===== src/rtl/skaner_pkg.sv =====
// Shared types and helpers for the bit-scanner: FSM states, index width
// helper and the zero index used when no set bit exists.
package skaner_pkg;

    typedef enum logic [1:0] {
        IDLE  = 2'd0,
        SCAN  = 2'd1,
        EMPTY = 2'd2
    } t_stan;

    // Width needed to hold any bit position of a word of the given size.
    function automatic int idx_w(input int bits);
        return $clog2(bits);
    endfunction

    localparam int ZERO_IDX = 0;

endpackage


===== src/rtl/skaner_bitow_najnizszy_bit.sv =====
// Combinational lowest-set-bit finder for the residual word of the scanner.
// Reports the position of the lowest 1, whether any bit is set, and whether
// at most one bit is set (so the caller knows this index is the final one).
module najnizszy_bit
    import skaner_pkg::*;
#(
    parameter int BITS  = 32,
    parameter int IDX_W = idx_w(BITS)
) (
    input  logic [BITS-1:0]  residual,
    output logic [IDX_W-1:0] low_idx,
    output logic             any_set,
    output logic             single_set
);

    // Priority search from the top down so the lowest set bit wins last.
    always_comb begin
        low_idx = IDX_W'(ZERO_IDX);
        for (int i = BITS - 1; i >= 0; i--) begin
            if (residual[i]) begin
                low_idx = i[IDX_W-1:0];
            end
        end
    end

    // Population flags: clearing the lowest bit leaves zero only when at
    // most one bit was set.
    always_comb begin
        any_set    = |residual;
        single_set = ((residual & (residual - BITS'(1))) == '0);
    end

endmodule


===== src/rtl/skaner_bitow.sv =====
// Sequential bit scanner: accepts a word and emits the index of each set
// bit, lowest first, one per output handshake. A zero word produces a
// single beat flagged with o_error.
module skaner_bitow
    import skaner_pkg::*;
#(
    parameter int BITS  = 32,
    parameter int IDX_W = idx_w(BITS)
) (
    input  logic            i_clk,
    input  logic            i_rst,
    input  logic [BITS-1:0] i_arg_A,
    input  logic            i_valid,
    output logic            o_ready,
    output logic [BITS-1:0] o_index,
    output logic            o_last,
    output logic            o_error,
    output logic            o_valid,
    input  logic            i_ready
);

    t_stan           state_q, state_d;
    logic [BITS-1:0] residual_q, residual_d;

    logic [IDX_W-1:0] low_idx;
    logic             any_set;
    logic             single_set;

    najnizszy_bit #(
        .BITS  (BITS),
        .IDX_W (IDX_W)
    ) u_najnizszy_bit (
        .residual   (residual_q),
        .low_idx    (low_idx),
        .any_set    (any_set),
        .single_set (single_set)
    );

    // Outputs come only from state and residual so they never ripple from
    // the handshake inputs; o_valid depends on state alone.
    always_comb begin
        o_ready = 1'b0;
        o_valid = 1'b0;
        o_index = '0;
        o_last  = 1'b0;
        o_error = 1'b0;
        case (state_q)
            IDLE: begin
                o_ready = 1'b1;
            end
            SCAN: begin
                o_valid = 1'b1;
                o_index = {{(BITS-IDX_W){1'b0}}, low_idx};
                o_last  = single_set && any_set;
            end
            EMPTY: begin
                o_valid = 1'b1;
                o_last  = 1'b1;
                o_error = 1'b1;
            end
            default: begin
                o_ready = 1'b0;
            end
        endcase
    end

    // Next-state logic: load on accept, strip the lowest bit on each output
    // handshake, return to IDLE after the final beat (no same-cycle reload).
    always_comb begin
        state_d    = state_q;
        residual_d = residual_q;
        case (state_q)
            IDLE: begin
                if (i_valid) begin
                    residual_d = i_arg_A;
                    state_d    = (i_arg_A != '0) ? SCAN : EMPTY;
                end
            end
            SCAN: begin
                if (i_ready) begin
                    residual_d = residual_q & (residual_q - BITS'(1));
                    if (single_set) begin
                        state_d = IDLE;
                    end
                end
            end
            EMPTY: begin
                if (i_ready) begin
                    state_d = IDLE;
                end
            end
            default: begin
                state_d    = IDLE;
                residual_d = '0;
            end
        endcase
    end

    // State registers; reset aborts any scan in progress.
    always_ff @(posedge i_clk) begin
        if (i_rst) begin
            state_q    <= IDLE;
            residual_q <= '0;
        end else begin
            state_q    <= state_d;
            residual_q <= residual_d;
        end
    end

endmodule

===== config.mk =====
export PLATFORM = ihp-sg13g2
export DESIGN_NAME = skaner_bitow
export DESIGN_NICKNAME = d
export VERILOG_FILES = /design/src/rtl/skaner_pkg.sv /design/src/rtl/skaner_bitow_najnizszy_bit.sv /design/src/rtl/skaner_bitow.sv
export SDC_FILE = /design/constraint.sdc
export NUM_CORES = 1
export LEC_CHECK = 0
export BUFFER_PORTS_ARGS = -buffer_cell sg13g2_buf_2
export CORE_ASPECT_RATIO = 1.5
export CORE_MARGIN = 22
export CORE_UTILIZATION = 35
export CTS_CLUSTER_SIZE = 5
export DETAILED_ROUTE_END_ITERATION = 12
export SLEW_MARGIN = 5
export SYNTH_ARGS = -nofsm -noshare
export SYNTH_HDL_FRONTEND = slang
export SYNTH_SLANG_ARGS = --single-unit

===== constraint.sdc =====
create_clock -name i_clk -period 3.6 [get_ports i_clk]
set_input_delay 0 -clock i_clk [delete_from_list [all_inputs] [get_ports i_clk]]
set_output_delay 0 -clock i_clk [all_outputs]
set_load 0.05 [all_outputs]

* Yosys cells after proc, flatten, opt, wreduce, memory -nomap -nowiden
Cells that the tools add are included.
Operators by class: $add $sub $neg 1, $mul 0, divide/modulo/power cells 0, $lt $le $gt $ge 0, equal/unequal tests 6, shift-type cells 0, muxes and demuxes 46, bitwise operators 2, reductions and logical operators 8
Operators with widths (number):
- $mux 5 | 33
- $pmux 32 s3 | 1
- $mux 32 | 2
- $and 32x32->32 | 1
- $logic_not 32->1 | 1
- $reduce_bool 32->1 | 1
- $reduce_or 32->1 | 1
- $sub 32x1->32 const B | 1
- $mux 2 | 5
- $ne 2x2->1 const B | 4
- $pmux 2 s3 | 1
- $reduce_and 4->1 | 1
- $mux 1 | 3
- $reduce_and 3->1 | 1
- $eq 2x1->1 const B | 1
- $eq 2x2->1 const B | 1
- $logic_not 2->1 | 1
- $pmux 1 s2 | 1
- $reduce_or 2->1 | 1
- $logic_and 1x1->1 | 1
- $not 1->1 | 1
Storage, ports and cells: flip-flop bits (word level) 34, latch bits 0, RAM bits 0, bits in read-only memories 0, input bits 36, memories kept 0

* Longest topological paths before layout
Gate-level depths: netlist (run 1).
word-level depth 33, mapped depth 9, depth with buffers taken out 7

* Cells and area by module
From an unflattened synthesis (run 1), not the netlist that was laid out.
Second synthesis, totals: cells, all modules 408, area total of the unflattened synthesis 5181.1 um^2
Modules (own cells, without submodules):
- skaner_bitow | times used 1, cells each 281, area an instance 3974.7 um^2, sequential area each 1665.6 um^2
- najnizszy_bit | times used 1, cells each 127, area an instance 1206.4 um^2, sequential area each 0.0 um^2

* Worst setup path before layout (run 1)
OpenSTA, ideal clock, no wires.
path kind flip-flop to output port, from register residual_q[9], to output o_last, arrival 1515 ps, setup slack 2085 ps, cell stages (with the launch flop) 9, path buffers 1, path through dfrbpq_1 nor4_2 and4_1 buf_4 nand2b_2 a221oi_1 nand4_1 nor4_2 a21o_1
On the way: word-level cells in the longest chain between the ends 5, elaborated cells between the ends (all ways) 6
RTL lines:
- start, declared | RTL line skaner_bitow.sv:23 | logic [BITS-1:0] residual_q, residual_d;
- start signal, assigned | RTL line skaner_bitow.sv:106 | residual_q <= residual_d;
- $sub 32x1->32 | RTL line skaner_bitow_najnizszy_bit.sv:30 | single_set = ((residual & (residual - BITS'(1))) == '0);
- $and 32x32->32 | RTL line skaner_bitow_najnizszy_bit.sv:30
- $logic_not 32->1 | RTL line skaner_bitow_najnizszy_bit.sv:30
- $logic_and 1x1->1 * | RTL line skaner_bitow.sv:54 | o_last = single_set && any_set;
- $pmux 1 s2 * | RTL line skaner_bitow.sv:47 | case (state_q)
- end, declared | RTL line skaner_bitow.sv:16 | output logic o_last,
Every way passes the cells marked *; elsewhere a longest branch is shown, timed or not.

* Worst setup path in the final report (run 1)
from register residual_q[1], to output o_last
The elaborated chain is that of the path after synthesis.

==> results of run 1 <==
[synth_stat cells (2+ instances only)]
master	number
nor2_1	63
o21ai_1	45
buf_1	40
dfrbpq_1	34
a22oi_1	29
a21oi_1	24
nor3_1	20
nand2_1	19
nor4_1	18
inv_1	14
nand3_1	12
nand2b_1	9
buf_4	7
nor4_2	6
a21o_1	5
nand4_1	5
nor2b_1	5
or4_1	5
a221oi_1	4
buf_8	4
or2_1	4
or3_1	4
buf_2	3
or2_2	2
[cell usage in the layout (no fill, tap or decap)]
master / instances
nor4_2: 6
a21o_1: 5
or2_1: 4
buf_1: 28
nor2_1: 63
buf_2: 44
dlygate4sd3_1: 2
nand2b_2: 1
nand2b_1: 9
and2_1: 1
xor2_1: 1
tielo: 27
or3_1: 4
nor2b_1: 5
a221oi_1: 4
nand2_1: 19
and4_1: 1
nand2_2: 1
a22oi_1: 29
a21oi_1: 24
nand4_1: 5
and3_1: 1
dfrbpq_1: 34
buf_8: 9
inv_1: 20
tiehi: 34
or4_1: 5
o21ai_1: 45
nor3_1: 20
or2_2: 2
nor4_1: 18
nand3_1: 12
[area by class of cell]
class | instances | area share [%]
Clock buffer | 9 | 3.67
Clock inverter | 6 | 0.565
Inverter | 14 | 1.32
Multi-Input combinational cell | 285 | 47.0
Sequential cell | 34 | 28.8
Tie cell | 61 | 7.66
Timing Repair Buffer | 74 | 11.0
[registers in the layout, indices dropped and copies added, names as in the netlist]
name and count:
residual_q 32, state_q 2
[cell families after synthesis]
group                     Yosys count  synth area share, %
DFF                                34                 33.4
buffers and inverters              68                 11.8
xor gates and xnor gates            1                0.291
other                               2                0.291
and+or+nand+nor                   177                 32.8
AOI/OAI and AO/OA                 107                 21.3
[layer usage]
layer   vias to the layer above  routed length, um
Metal4                        0                692
Metal1                     1510                  -
Metal3                      103               5070
Metal2                     1345               7120
Metal5                        -                  0
[final timing paths]
path	endpoint	slack, ns	depth (start not counted)
worst max register to register	state_q[0]	1.80	8
worst max-delay path	o_last	1.55	9
worst min-delay path	residual_q[6]	0.03	3
worst min register to register	residual_q[25]	0.33	2
[power breakdown]
group	switching (mW)	internal (mW)
combinational	0.178	0.0899
sequential	0.0217	0.540
clock	0.116	0.188
[repair_timing]
| item | in CTS | in global routing |
|---|---|---|
| hold buffers | 1 | 1 |
| setup buffers | 0 | 0 |
| setup endpoints to repair | 0 | 0 |
| hold endpoints to repair | 4 | 1 |
[worst reg2reg max path, delay by kind of cell, from the launching register on]
kind	cells	stage delay [ns]
flip-flops	1	0.22
AO/OA/AOI/OAI	2	0.27
buffers and inverters	1	0.13
AND/OR/NAND/NOR	5	1.06
==> metrics, run 1 <==
detailed-router iteration count before antenna repair 4; ranking of synthesized cells by area dfrbpq_1 33%, nor2_1 9.2%, o21ai_1 8.2%; placed cell areas 5500 um^2; area of the core 13,900 um^2; gpl congestion 0.535; CP cell instances buf_1 -> nor4_2 -> and4_1 -> nand2b_2 -> a221oi_1 -> nand4_1 -> nor4_2 -> a21o_1 -> buf_2; initial antenna violation count 0; Worst R2R Start residual_q[1]; Metal2 Track Usage GR 18.4%; number of I/O port buffers 44; status finished, final reports clean; area of the die 26,900 um^2; vias in the first global route 2,934; RSZ-0062 raised after global routing no; Die H 190 um; final WL 12.9 mm; GRT overflow 0; Tcrit/Tclk final 57.0%; source of the worst hold timing path i_arg_A[6]; total CTS buffers 9; pwr dens 196 nW/um^2; routed via count 2,958; critical path peak fanout 7; Crit path largest cell delay 0.32 ns; post-synth top area cell dfrbpq_1; Multi-input gate area 2710 um^2; clock tree from TritonCTS built; CP arrival 2.05 ns; Clock Skews 0.00321 ns; yosys warns 1; Slew Limit Fails 0; crit path kind reg2out; pins over their fanout limit 0; Post-DP HPWL 10.6 mm; Final min period 2.05 ns; Pwr Total 1.13 mW; Inst Count DP 466; Max Buffers Root-to-Sink 2; clk sinks 34; setup ws final 1.55 ns; Fmax achieved 487 MHz; syn_area_per_cell 12.8 um^2; largest net degree at the start of global routing 9; Via-to-Cell Ratio 6.12; post-route setup TNS 0 ns; Synth cell types 32; crit end category primary output; Initial DRC Count 204; H-tree levels 3; share of the synthesized area in the top cell type 33.4%; cell family with most CP delay simple AND/OR/NAND/NOR gates; share of layout cells above drive strength 1 13.0%; Slew HR 87.8%; Nets 515; final std cells w/o fill 483; max-cap violations 0; Pleak 519 nW; Total GRT Usage 6.80%; register area 1670 um^2; clock-pin slew on the worst setup and hold paths 0.03 ns; Well Taps 0; Worst VDD drop 0.00555 V; drt wl/cell 26.7 um; first-pass GRT wire length 19.7 mm; final core utilization 41.5%; Root Buffer buf_8; Worst-Skew Late Latency 0.18 ns; final setup fails 0; most frequent CP cell nor4_2; Design Area, Final 5780 um^2; Hold WS 0.0270 ns; Metal3 usage 9.26%; Slowest cell on crit path and4_1; worst slack at placement 1.76 ns; Required @ worst endpoint 3.60 ns; worst slew pin tran 0.306 ns; sequential fraction of the synthesis area 33.4%; #FFs+latches synth 34; Die W 141 um; FP Rows 38; Tightest Hold Check Type in2reg; Global Route Metal4 Usage 0.673%; cell count after synthesis 389; area overhead of the layout relative to synthesis 15.9%; ys flop type dfrbpq_1; final hold vios 0; Starting Density 35.8%; # DRC 0; Post-Syn Area 4980 um^2; crit path from residual_q[1]; Fill cells 948; GRT busiest layer Metal2; Worst Setup Start Kind flip-flop; Antenna Nets Post-Route 0; ANT cells 0; Bufs and invs on worst path 2; post-CTS resize count 0; # IOs 72
(Power assumes the default switching activity.)
==> run 2: changes to the inputs <==
Settings changed: ABC_AREA from default to 1.
Clock period 3.6 ns to 1.9 ns, I/O delays scaled along.
==> metrics, run 2 <==
pins over their fanout limit 0 (unchanged); final core utilization 45.7% (+4.2 points); NetSw 1.81 mW (+470%); worst slew pin tran 0.362 ns (+0.0559 ns); Max Buffers Root-to-Sink 2 (unchanged); source of the worst hold timing path i_arg_A[0]; share of the synthesized area in the top cell type 35.3% (+1.8 points); initial antenna violation count 0 (unchanged); largest net degree at the start of global routing 9 (unchanged); final WL 12.2 mm (-5.4%); Pwr Total 4.33 mW (+280%); Worst-Skew Late Latency 0.18 ns (about the same); Max Used Layer Metal4; Metal3 Wirelength 4.78 mm (-5.8%); Internal 2.52 mW (+210%); total CTS buffers 9 (unchanged); RSZ-0062 raised after global routing yes; Antenna Nets Post-Route 0 (unchanged); Comb pwr share 52.5% (+29 points); Total GRT Usage 6.65% (-0.15 points); # IOs 72 (unchanged); sequential fraction of the synthesis area 35.3% (+1.8 points); Flop pwr share 34.2% (-15 points); max-cap violations 0 (unchanged); most frequent cells in the layout 68 x nand2_1, 63 x buf_1, 55 x inv_1; Tcrit/Tclk final 108%; Post-Syn Area 4720 um^2 (-5.2%); Slew Limit Fails 0 (unchanged); detailed-router iteration count before antenna repair 4 (unchanged); vias in the first global route 2,935 (+0.034%); area of the core 13,200 um^2 (-5.0%); setup ws final -0.145 ns (-1.69 ns); Inst Count DP 495 (+6.2%); clock tree from TritonCTS built; #FFs+latches synth 34 (unchanged); Post-DP HPWL 10.1 mm (-4.6%); Largest Register residual_q; drt wl/cell 22.9 um (-14%); Metal2 WL 6.85 mm (-3.8%); Via-to-Cell Ratio 5.75 (-6.1%); critical path peak fanout 3 (-4); sw frac 41.8% (+14 points); WL Metal4 559 um (-19%); Slew HR 85.6% (-2.2 points); Root Buffer buf_8; clock-pin slew on the worst setup and hold paths 0.03 ns (about the same); Reg2Reg Setup Slack -0.08 ns (-1.88 ns); Synth cell types 26 (-19%); RR Endpoint state_q[0]; Tightest Hold Check Type in2reg; area overhead of the layout relative to synthesis 27.9%; clk sinks 34 (unchanged); Die H 186 um (-2.0%); Post-synth top cells 71 x nand2_1, 55 x a21oi_1, 50 x inv_1; Min-Delay Endpoint residual_q[0]; final hold vios 0 (unchanged); cell count after synthesis 392 (+0.77%); commonest non-fill, non-tap cell in the layout nand2_1; yosys warns 1 (unchanged); first-pass GRT wire length 18.8 mm (-4.6%); Clock power frac 13.3% (-14 points); H-tree levels 3 (unchanged); Required @ worst endpoint 1.90 ns (-1.70 ns); ANT cells 0 (unchanged); pwr dens 717 nW/um^2 (+270%); share of layout cells above drive strength 1 16.0% (+3.0 points); CP arrival 2.04 ns (about the same); Nets 563 (+9.3%); Fmax achieved 489 MHz; Well Taps 0 (unchanged); ranking of synthesized cells by area dfrbpq_1 35%, nand2_1 11%, a21oi_1 11%; FP Rows 37 (-2.6%); Worst R2R Path Depth 22 (+14); # DRC 0 (unchanged); syn_area_per_cell 12.1 um^2 (-5.9%); worst hold stages 3 (unchanged); final std cells w/o fill 531 (+9.9%); Pleak 466 nW (-10%); Initial DRC Count 228 (+12%); post-route setup TNS -0.290 ns (-0.290 ns); ys flop type dfrbpq_1; GRT overflow 0 (unchanged); post-synth top area cell dfrbpq_1; area of the die 25,900 um^2 (-3.8%); Die W 139 um (-1.8%); Hold WS 0.0198 ns (-0.00722 ns); Worst Setup Start Kind flip-flop; Worst R2R Start residual_q[2]; crit path kind reg2out; Worst VDD drop 0.00793 V (+43%); crit end category primary output; top-count cell post-synth nand2_1; Largest register FFs 32 (unchanged); Final min period 2.04 ns; routed via count 3,052 (+3.2%); gpl congestion 0.545 (+1.9%); Regs by FF count residual_q x32, state_q x2; number of I/O port buffers 44 (unchanged); failing checks setup timing; Clock Skews 0.00406 ns (+0.000851 ns); Starting Density 35.7% (-0.062 points); status complete, but fails checks; final setup fails 3 (+3)
==> run 2: cell types whose count changed in the layout (fill, tap and decap cells not counted), moves of 8 or more <==
cell | previous run | this run
nor2_1 | 63 | 31
buf_1 | 28 | 63
a22oi_1 | 29 | 4
inv_1 | 20 | 55
nor4_1 | 18 | 10
a221oi_1 | 4 | 27
o21ai_1 | 45 | 10
a21oi_1 | 24 | 52
nand2_1 | 19 | 68
nor3_1 | 20 | 5
nor2_2 | 0 | 10
==> run 2: cell type report <==
class,count,area (um^2)
multi-input cells,259,2490
clock buffers,9,212
fillers,865,7180
inverters,53,296
repair buffers,109,902
clock inverters,6,32.7
flip-flops and latches,34,1670
tie cells,61,443
==> run 2: cells by family (layout without fill, tap and decap cells) <==
kind of cell / count (synthesis) / in the layout / synth area share (%)
other: 2 / 61 / 0.307
AOI/OAI and AO/OA: 101 / 101 / 23.0
DFF: 34 / 34 / 35.3
and+or+nand+nor: 158 / 158 / 28.4
buffers and inverters: 97 / 177 / 13.0
==> run 2: repair_timing <==
| item | 4_1_cts | 5_1_grt |
|---|---|---|
| gates resized for setup | 11 | 6 |
| pin swaps | 5 | 2 |
| endpoints found under the setup margin | 4 | 4 |
| hold buffers | 1 | 0 |
| setup buffers | 18 | 2 |
| endpoints found under the hold margin | 1 | 0 |
==> run 2: metrics by stage <==
step | worst slack (ns) | cell area (um^2)
6_report | -0.145 | 6040
5_1_grt | -0.336 | 6040
4_1_cts | -0.137 | 6000
3_5_place_dp | -0.0691 | 5550
3_3_place_gp | 0.0112 | 5550
2_1_floorplan | 0.0739 | 5150
==> run 2: critical path: stages, from the launching register on <==
cell and delay [ns]:
dfrbpq_2 0.19, nor2_2 0.07, nand2_2 0.07, nor3_2 0.10
inv_1 0.06, nor2_2 0.08, inv_2 0.06, nor2_2 0.06
inv_2 0.05, nor2_2 0.08, buf_2 0.10, buf_1 0.08
a21oi_1 0.09, nor2_2 0.08, nand3_1 0.10, nor4_2 0.11
nand3_1 0.12, buf_1 0.10, o21ai_1 0.11, buf_4 0.16
==> run 2: power by group through the flow <==
stage / logic (mW) / registers (mW) / clock network, mW
4_1_cts: 2.22 / 1.48 / 0.587
2_1_floorplan: 1.51 / 1.47 / 0
3_5_place_dp: 2.11 / 1.49 / 0
6_report: 2.28 / 1.48 / 0.574
3_3_place_gp: 2.09 / 1.48 / 0
5_1_grt: 2.54 / 1.51 / 0.615
==> run 2: worst max path at each step <==
stage / from / endpoint / depth (start not counted)
after floorplan: residual_q[0] / o_last / 17
after global placement: residual_q[2] / state_q[0] / 21
after detailed placement: residual_q[0] / state_q[1] / 18
after CTS: residual_q[0] / o_last / 19
after global routing: residual_q[0] / o_last / 19
final: residual_q[2] / o_last / 19
==> run 2: metal layers <==
metal   vias up  GRT usage, %
Metal5        -             0
Metal4        0             0
Metal3      107          8.83
Metal2     1389          19.3
Metal1     1556             -
==> run 3: changes to the inputs <==
Settings changed: CORE_UTILIZATION 35 to 55, GPL_TIMING_DRIVEN from default to 0, PLACE_DENSITY from default to 0.82.
==> metrics, run 3 (synthesized netlist as in run 2, its figures left out) <==
Metal3 Wirelength 4.57 mm (-4.4%); Die H 158 um (-15%); Bufs and invs on worst path 3 (-4); Initial DRC Count 333 (+46%); Pwr Total 4.28 mW (-1.2%); setup ws final -0.193 ns (-0.0479 ns); CP cell instances nor2_2 -> nand2_2 -> nor3_2 -> inv_1 -> nor2_2 -> buf_1 -> nand2_1 -> nor2_2 -> nor2_1 -> nor4_1 -> nand3b_1 -> nor4_2 -> nand3_1 -> o21ai_1 -> buf_4; first-pass GRT wire length 19.5 mm (+3.8%); ANT cells 0 (unchanged); final hold vios 0 (unchanged); Slew Limit Fails 0 (unchanged); # DRC 0 (unchanged); Regs by FF count residual_q x32, state_q x2; Crit path largest cell delay 0.20 ns (about the same); clk sinks 34 (unchanged); commonest non-fill, non-tap cell in the layout buf_1; Clock Skews 0.00522 ns (+0.00116 ns); Worst Setup Start Kind flip-flop; Nets 604 (+7.3%); most frequent CP cell nor2_2; final WL 13.1 mm (+7.7%); Max Buffers Root-to-Sink 2 (unchanged); # IOs 72 (unchanged); routed via count 3,321 (+8.8%); Worst-Skew Late Latency 0.23 ns (+0.05 ns); FP Rows 29 (-22%); number of I/O port buffers 43 (-2.3%); Largest Register residual_q; area of the core 8260 um^2 (-38%); failing checks setup timing; share of layout cells above drive strength 1 18.2% (+2.2 points); RSZ-0062 raised after global routing yes; Required @ worst endpoint 1.90 ns (about the same); vias in the first global route 3,050 (+3.9%); final setup fails 4 (+1); WL Metal4 1.59 mm (+190%); largest net degree at the start of global routing 9 (unchanged); Worst VDD drop 0.0157 V (+98%); Largest register FFs 32 (unchanged); worst slew pin tran 0.314 ns (-0.0476 ns); critical path peak fanout 3 (unchanged); Total GRT Usage 9.59% (+2.9 points); GRT overflow 0 (unchanged); gpl congestion 0.555 (+1.8%); clock tree from TritonCTS built; pins over their fanout limit 0 (unchanged); most frequent cells in the layout 86 x buf_1, 62 x nand2_1, 53 x inv_1; Tcrit/Tclk final 110% (+2.5 points); detailed-router iteration count before antenna repair 4 (unchanged); Tightest Hold Check Type in2reg; Pleak 145 nW (-69%); Starting Density 57.2% (+21 points); cell family with most CP delay simple AND/OR/NAND/NOR gates; Root Buffer buf_4; area overhead of the layout relative to synthesis 36.9%; crit end category primary output; status complete, but fails checks; Slew HR 87.5% (+1.9 points); pwr dens 662 nW/um^2 (-7.7%); Die W 120 um (-14%); Well Taps 0 (unchanged); Post-DP HPWL 10.0 mm (-0.77%); area of the die 18,900 um^2 (-27%); Slowest cell on crit path dfrbpq_2; H-tree levels 3 (unchanged); Metal2 WL 6.89 mm (+0.66%); Via-to-Cell Ratio 5.81 (+1.0%); total CTS buffers 9 (unchanged); Fmax achieved 478 MHz (-2.3%); crit path kind reg2out; max-cap violations 0 (unchanged); Final min period 2.09 ns (+0.0479 ns); initial antenna violation count 0 (unchanged); CP arrival 2.09 ns (+0.05 ns); worst slack at placement -0.281 ns (-0.211 ns); Antenna Nets Post-Route 0 (unchanged); drt wl/cell 22.9 um (about the same); clock-pin slew on the worst setup and hold paths 0.04 ns (about the same)
-- run 3: cell types whose count changed in the layout (fill, tap and decap cells not counted), moves of 6 or more --
| cell | previous run | this run |
|---|---|---|
| buf_4 | 1 | 10 |
| nand2_1 | 68 | 62 |
| buf_8 | 10 | 1 |
| buf_1 | 63 | 86 |
| dlygate4sd3_1 | 1 | 18 |
| nand2_2 | 6 | 12 |
-- run 3: what timing repair did --
item | 4_1_cts | 5_1_grt
hold buffers | 18 | 0
gates resized for setup | 16 | 22
setup endpoints to repair | 21 | 21
hold endpoints to repair | 18 | 0
setup buffers | 21 | 9
pin swaps | 11 | 12
-- run 3: area by class of cell --
type	count	area, um^2
buffer	44	319
clock buffer	9	131
clock inverter	6	32.7
fill	389	1790
inverter	53	303
multi-input combinational	259	2530
sequential	34	1680
tie	61	443
timing repair buffer	106	1040
-- run 3: layer usage --
layer   GRT usage [%]  part of all wire, %  vias up
Metal1              -                    -     1628
Metal2           27.2                   52     1448
Metal3           11.8                   35      238
Metal4           1.62                   12        7
Metal5              0                 0.55        -
-- run 3: metrics by stage --
stage	setup TNS, ns	area (um^2)	hold WS [ns]	std cells	util (%)
floorplan	0	5150	0.114	451	-
global placement	-0.618	5540	0.195	494	67.1
detailed placement	-2.91	5660	0.198	510	68.5
CTS	-0.618	6330	0.00259	564	76.7
global route	-1.15	6470	0.00204	572	78.3
finish	-0.583	6470	0.0114	572	78.3
-- run 3: where the power goes --
part,switching (mW),internal [mW]
combinational,1.57,0.840
sequential,0.127,1.38
clock,0.181,0.183
total,1.88,2.40
-- run 3: path summary, 6_finish.rpt --
check / slack (ns) / endpoint / start / cells past startpoint
worst min-delay path: 0.01 / residual_q[2] / i_arg_A[2] / 3
worst max-delay path: -0.19 / o_last / residual_q[2] / 15
worst max register to register: -0.17 / state_q[0] / residual_q[2] / 19
worst min register to register: 0.35 / state_q[0] / state_q[0] / 2
-- run 3: tightest hold or removal path: cells and delay by family --
kind,cells,cell delay [ns]
compound gates,2,0.15
buf+inv,1,0.06
